--- src/rtl/eight_mux.sv ---
// Eight 2:1 bit selectors sharing one select, registered as a single
// atomic word with a registered valid flag.
module eight_mux (
    input  logic clk,
    input  logic rst_n,
    input  logic in_valid,
    input  logic s,
    input  logic b4_0,
    input  logic b4_1,
    input  logic a3_0,
    input  logic a3_1,
    input  logic b3_0,
    input  logic b3_1,
    input  logic a2_0,
    input  logic a2_1,
    input  logic b2_0,
    input  logic b2_1,
    input  logic a1_0,
    input  logic a1_1,
    input  logic b1_0,
    input  logic b1_1,
    input  logic a0_0,
    input  logic a0_1,
    output logic b4,
    output logic a3,
    output logic b3,
    output logic a2,
    output logic b2,
    output logic a1,
    output logic b1,
    output logic a0,
    output logic out_valid
);

    logic [7:0] in0;
    logic [7:0] in1;
    logic [7:0] data_d;
    logic [7:0] data_q;
    logic       valid_d;
    logic       valid_q;

    // Word order: b4 (msb) down to a0 (lsb)
    assign in0 = {b4_0, a3_0, b3_0, a2_0, b2_0, a1_0, b1_0, a0_0};
    assign in1 = {b4_1, a3_1, b3_1, a2_1, b2_1, a1_1, b1_1, a0_1};

    always_comb begin
        data_d  = data_q;
        valid_d = in_valid;
        if (in_valid) begin
            data_d = s ? in1 : in0;
        end
    end

    always_ff @(posedge clk or negedge rst_n) begin
        if (!rst_n) begin
            data_q  <= 8'h00;
            valid_q <= 1'b0;
        end else begin
            data_q  <= data_d;
            valid_q <= valid_d;
        end
    end

    assign {b4, a3, b3, a2, b2, a1, b1, a0} = data_q;
    assign out_valid = valid_q;

endmodule

--- config.mk ---
export PLATFORM = ihp-sg13g2
export DESIGN_NAME = eight_mux
export DESIGN_NICKNAME = d
export VERILOG_FILES = /design/src/rtl/eight_mux.sv
export SDC_FILE = /design/constraint.sdc
export NUM_CORES = 1
export LEC_CHECK = 0
export ABC_AREA = 0
export ABC_CLOCK_PERIOD_IN_PS = 800
export BUFFER_PORTS_ARGS = -buffer_cell sg13g2_buf_4
export CORE_AREA = 25 25 88 91
export DETAILED_ROUTE_END_ITERATION = 8
export DIE_AREA = 0 0 113 116
export PLACE_DENSITY = 0.47
export SETUP_SLACK_MARGIN = 0.2
export SYNTH_ARGS = -nofsm -noshare
export SYNTH_HDL_FRONTEND = slang
export SYNTH_SLANG_ARGS = --single-unit
--- constraint.sdc ---
create_clock -name clk -period 0.8 [get_ports clk]
set_input_delay 0.16 -clock clk [delete_from_list [all_inputs] [get_ports clk]]
set_output_delay 0.16 -clock clk [all_outputs]
set_load 0.02 [all_outputs]
Yosys cells after proc, flatten, opt, wreduce, memory -nomap -nowiden --
Cells that the tools add are included.
Cells by class: mux-type cells 1
Operators with widths (number):
- $mux 8 | 1
Word-level totals: register bits after elaboration 9, input bits 20, output and inout bits 9, logic and storage cells 3

Logic depth before layout (Yosys ltp) --
Gate-level depths: netlist (run 1).
depth after elaboration 1, gate-level depth with buffers 3, depth with buffers taken out 2

Worst setup path after synthesis (run 1) --
No wires, ideal clock.
path type input -> register, from input port s, to register data_q[0], setup time 122 ps, data arrival time 466 ps, data required time 678 ps, slack 212 ps, cell stages on the path 3, path buffers 1, cell sequence buf_16 -> mux2_1 -> mux2_1
On the way: word-level cells in the longest chain between the ends 1
RTL lines:
- start: declaration | line 7 | input logic s,
- $mux 8 | line 50 | data_d = s ? in1 : in0;
- end signal: assignment | line 59 | data_q <= data_d;
- end: declaration | line 38 | logic [7:0] data_q;
Every way passes these cells. A chain may end at the register's enable or synchronous reset.

Final worst setup path (run 1) --
from register data_q[1], to output port b1
RTL lines:
- end: declaration | line 30 | output logic b1,
No word-level cell between the ends.

==> results of run 1 <==
flip-flops by register name (all words and copies together), names as in the netlist:
register and flops:
data_q 8, out_valid 1
timing repair:
action                                  4_1_cts  5_1_grt
setup buffers                                 5        1
endpoints found under the setup margin        9        9
resized for setup                            16        2
cells in the mapped netlist, drive strengths merged:
library cell / number
dfrbpq: 9
buf: 2
mux2: 16
stage by stage:
stage | cells | total power [mW]
after floorplan | 27 | 0.777
after global placement | 55 | 0.904
after global routing | 65 | 1.20
final | 65 | 1.15
after CTS | 64 | 1.16
after detailed placement | 55 | 0.903
final cells by class:
cell class | count | area (um2) | share of cell area, %
Clock buffer | 3 | 27.2 | 2.05
Clock inverter | 1 | 5.44 | 0.410
Multi-Input combinational cell | 16 | 290 | 21.9
Sequential cell | 9 | 457 | 34.5
Timing Repair Buffer | 36 | 546 | 41.2
how the worst min path moves through the flow:
stage	endpoint	slack (ns)	start	cells after the start
2_1_floorplan	out_valid	0.19	in_valid	0
3_5_place_dp	out_valid	0.29	in_valid	1
5_1_grt	out_valid	0.11	in_valid	1
6_report	out_valid	0.12	in_valid	1
4_1_cts	out_valid	0.12	in_valid	1
3_3_place_gp	out_valid	0.29	in_valid	1
per-layer routing:
layer,wire length [um],track usage [%],part of all wire [%]
Metal5,0,0,0
Metal4,6,0,0.29
Metal3,502,2.10,25
Metal2,1540,7.28,75
placed cells by master (no fill, tap or decap):
cell	synthesis	layout
buf_1	0	8
buf_2	1	3
mux2_1	16	16
dfrbpq_2	0	9
buf_8	0	9
inv_1	0	1
buf_4	0	19
power groups by stage:
| stage | clock network, mW | logic (mW) | registers (mW) |
|---|---|---|---|
| 6_report | 0.171 | 0.279 | 0.697 |
| 4_1_cts | 0.182 | 0.282 | 0.694 |
| 3_5_place_dp | 0 | 0.219 | 0.684 |
| 2_1_floorplan | 0 | 0.0706 | 0.707 |
| 3_3_place_gp | 0 | 0.219 | 0.684 |
| 5_1_grt | 0.198 | 0.297 | 0.700 |
cells by family (layout without fill, tap and decap cells):
| family | count (synthesis) | count (layout) | share of synthesized area, % |
|---|---|---|---|
| buf+inv | 2 | 40 | 6.93 |
| flops | 9 | 9 | 56.1 |
| mux | 16 | 16 | 37.0 |
==> results.toml, run 1 <==
[grt]
grt_pass1_vias = 377
grt_max_degree = 9
grt_antenna_before_repair = 0
track_usage_pct = 2.21
grt_pass1_wl_um = 2920
grt-ovfl-total = 0

[floorplan]
rows = 17
taps = 0
die_h_um = 116
die_area_um2 = 13100
die_w_um = 113
core-area_um2 = 4010
start_util_pct = 19.6
io_pins = 29

[cts]
tritoncts = "built"
cts.sinks = 9
cts.clk_slew.worst_paths_ns = 0.05
cts_root_buffer = "buf_2"
htreeDepth = 1
cts_buffers = 3
hold_buffers = 0
clk_latency_ns = 0.15
clockBufferDepth = 2

[setup_path]
cp_num_buf_inv = 1
crit_cells = 1
cp_max_fo = 2
max_stage_delay_ns = 0.21
start_kind = "flop"
reg2reg_slack_ns = 0.31
cp.required_ns = 0.64
arrival_ns = 0.44
cp_slowest_cell = "dfrbpq_2"
critPathCapture = "b1"
crit_start = "data_q[1]"
end_kind = "output port"
path_class = "reg2out"
critPathTopFamily = "flip-flops"
worstPathCellList = "buf_8"
r2r-start = "data_q[1]"
r2r_cells = 2
timing.rr.end = "data_q[1]"

[hold_path]
hold_path.class = "in2reg"

[power]
p_sw_share_pct = 17.4
combinationalPowerShare_pct = 24.3
seqPwrFrac_pct = 60.8
leakagePower_nw = 179
internal_power_mw = 0.946
powerDensity_nw_per_um2 = 864
peakVddDrop_mv = 2.60
clock_power_share_pct = 14.9
power_switching_mw = 0.200

[timing]
holdWs_ns = 0.125
min_period_ns = 0.596
rsz0062_at_grt = "true"
finalClockSkew_ns = 0
setup_ws_ns = 0.204
final.setup.tns_ns = 0
fmax_ghz = 1.68
period_share_pct = 74.5
drv_fanout = 0
maxSlewHeadroom_pct = 95.4
report.final.hold_viol_count = 0
drv_slew = 0
worstMarginPinSlew_ns = 0.116
finalSetupViolations = 0

[placement]
place_hpwl_um = 1770
placed_area_um2 = 1150
portBuffers = 28
place.gp.congestion = 0.464
dp_slack_ns = 0.124

[drt]
drt_iter0_drc = 27
dr.pass1.iters = 2
vias_per_cell = 4.75
routed_wl_um = 2040
vias = 309
avgRoutedWirePerCell_um = 31.4
drtAntennaViolNets = 0
drc_errors = 0

[layout]
utilization_pct = 33.1
n_antenna_cell = 0
drive_gt1_share_pct = 61.5
postLayoutCellArea_um2 = 1330
nets = 86
nFillCells = 267
area_delta_synth_final_pct = 68.8

[flow_run]
maxCapViolCount = 0

[status]
status = "complete, no violations"

[logic_synthesis]
synth_area_um2 = 786
yosysSeqAreaShare_pct = 56.1
syn_avg_cell_area_um2 = 29.1
synth_top_area_share_pct = 56.1
synth_seq_cells = 9
ys_warn_count = 1
synthCells = 27
synth_cell_type_count = 4
synth_nets = 47
yosysTopAreaCell = "dfrbpq_1"
synth.top_cells.by_area = "dfrbpq_1 (56%), mux2_1 (37%), buf_16 (5.8%), buf_2 (1.2%)"
No activity file was read; power rests on OpenSTA's default activity.
==> run 2, diff against run 1 <==
Settings changed: ABC_AREA 0 to 1, PLACE_DENSITY 0.47 to 0.5.
==> run 2 against run 1 <==
Net effect: routed wire length rose by 12%; clock power barely moved; global-route usage rose by 0.31 points; count of clock-buffer cells in the layout did not move; largest power group unchanged; final area rose by 12%; largest cell class unchanged; non-clock buffer count rose by 4; fmax fell by 0.66%; critical path depth did not move; combinational power fell by 2%; area after synthesis rose by 14%; utilization rose by 4.0 points.
==> results.toml, run 2 <==
[status]
status = "complete, no violations"

[logic_synthesis]
synth_top_area_share_pct = 49.1
syn_avg_cell_area_um2 = 15.2
synthCells = 59
synthTopCellsByCount = "nand2_1 (20), dfrbpq_1 (9), nand2b_1 (8), nor2_1 (6), nor2b_1 (6)"
ys_warn_count = 1
synth.top_cells.by_area = "dfrbpq_1 (49%), nand2_1 (16%), nand2b_1 (8.1%), nor2b_1 (6.1%), buf_16 (5.1%)"
yosysTopAreaCell = "dfrbpq_1"
synth_nets = 79
yosysMostFrequentCell = "nand2_1"
synth_flop_cell = "dfrbpq_1"
synth_seq_cells = 9
synth_cell_type_count = 10
synth_area_um2 = 898
yosysSeqAreaShare_pct = 49.1

[grt]
grt_pass1_vias = 528
grt_max_degree = 9
grt_antenna_before_repair = 0
grt-ovfl-total = 0
grt_pass1_wl_um = 3470
track_usage_pct = 2.52

[cts]
clk_latency_ns = 0.15
clockBufferDepth = 2
cts_buffers = 3
tritoncts = "built"
cts.clk_slew.worst_paths_ns = 0.06
cts_root_buffer = "buf_2"
htreeDepth = 1
cts.sinks = 9

[layout]
drive_gt1_share_pct = 49.0
nets = 123
area_delta_synth_final_pct = 65.5
largest_reg_flops = 8
n_antenna_cell = 0
final_cell_mix = "nand2_1 (20), buf_4 (20), buf_1 (10)"
regMostFlops = "data_q"

[power]
leakagePower_nw = 168
peakVddDrop_mv = 4.14
total_power_mw = 1.13
powerDensity_nw_per_um2 = 758

[timing]
maxSlewHeadroom_pct = 94.6
final.setup.tns_ns = 0
report.final.hold_viol_count = 0
fmax_ghz = 1.67
drv_slew = 0
period_share_pct = 75.0
setup_ws_ns = 0.200
worstMarginPinSlew_ns = 0.135
finalSetupViolations = 0
min_period_ns = 0.600
rsz0062_at_grt = "true"
drv_fanout = 0
finalClockSkew_ns = 0

[setup_path]
r2r-start = "data_q[6]"
max_stage_delay_ns = 0.21
cp.required_ns = 0.64
cp_num_buf_inv = 1
worstPathCellList = "buf_8"
timing.rr.end = "data_q[6]"
arrival_ns = 0.44
reg2reg_slack_ns = 0.31
end_kind = "output port"
start_kind = "flop"
cp_slowest_cell = "dfrbpq_2"
cp_max_fo = 2
path_class = "reg2out"
r2r_cells = 3
critPathTopFamily = "flip-flops"

[hold_path]
holdPathEnd = "out_valid"
holdCritStartpoint = "in_valid"
min_path_cells = 1
hold_path.class = "in2reg"

[drt]
vias_per_cell = 4.44
drt_iter0_drc = 13
routed_wl_um = 2290
drtAntennaViolNets = 0
dr.pass1.iters = 2
vias = 453
avgRoutedWirePerCell_um = 22.5
drc_errors = 0

[floorplan]
start_util_pct = 22.4
io_pins = 29
die_area_um2 = 13100
taps = 0
die_w_um = 113
core-area_um2 = 4010
die_h_um = 116
rows = 17

[flow_run]
maxCapViolCount = 0

[placement]
place_hpwl_um = 1890
dp_slack_ns = 0.129
portBuffers = 28
place.gp.congestion = 0.510
[run 2: cell count changes in the layout (fill, tap and decap cells not counted), moves of 2 or more]
| cell | delta |
|---|---|
| nor2_1 | +6 |
| nor2b_2 | +2 |
| buf_1 | +2 |
| nor2_2 | +2 |
| nand2_2 | +4 |
| mux2_1 | -16 |
| nand2b_1 | +8 |
| nand2_1 | +20 |
| nor2b_1 | +6 |
[run 2: area by class of cell]
type | instances | area (um2)
clock buffers | 3 | 27.2
clock inverters | 1 | 5.44
fillers | 275 | 2520
inverters | 1 | 5.44
multi-input cells | 48 | 406
flip-flops and latches | 9 | 457
repair buffers | 40 | 584
[run 2: worst max-delay path by stage]
stage / end / slack, ns / cells after the start / startpoint
finish: a3 / 0.20 / 1 / data_q[6]
detailed placement: data_q[5] / 0.13 / 6 / s
CTS: b2 / 0.19 / 1 / data_q[3]
floorplan: data_q[5] / 0.31 / 5 / s
global placement: data_q[1] / 0.13 / 5 / in_valid
global route: a3 / 0.17 / 1 / data_q[6]
[run 2: cell families (layout without fill, tap and decap cells)]
| family | after synthesis | in the layout | share of synthesized area [%] |
|---|---|---|---|
| AND/OR/NAND/NOR | 48 | 48 | 45.3 |
| flip-flops | 9 | 9 | 49.1 |
| buffers and inverters | 2 | 45 | 5.66 |
[run 2: metrics by stage]
step                hold slack [ns]  std cells  area (um2)  util [%]
floorplan                     0.192         59         898         -
global placement              0.260         90        1300      32.4
detailed placement            0.260         90        1300      32.4
CTS                          0.0907        102        1480      36.8
global route                 0.0782        102        1490      37.1
finish                       0.0929        102        1490      37.1
[run 2: where the power goes]
group	switching (mW)	internal, mW
clock	0.0932	0.0781
combinational	0.0969	0.176
sequential	0.0200	0.662
[run 2: metal layers]
layer / part of all wire (%) / global-route usage (%) / up-vias / wire, um
Metal5: 0 / 0 / - / 0
Metal4: 0 / 0 / 0 / 0
Metal3: 48 / 4.17 / 0 / 1100
Metal2: 52 / 6.08 / 183 / 1190
Metal1: - / - / 270 / -
[run 2: repair_timing]
action | CTS | global route
endpoints found under the setup margin | 9 | 9
hold buffers | 0 | 0
setup buffers | 8 | 0
gates resized for setup | 13 | 5
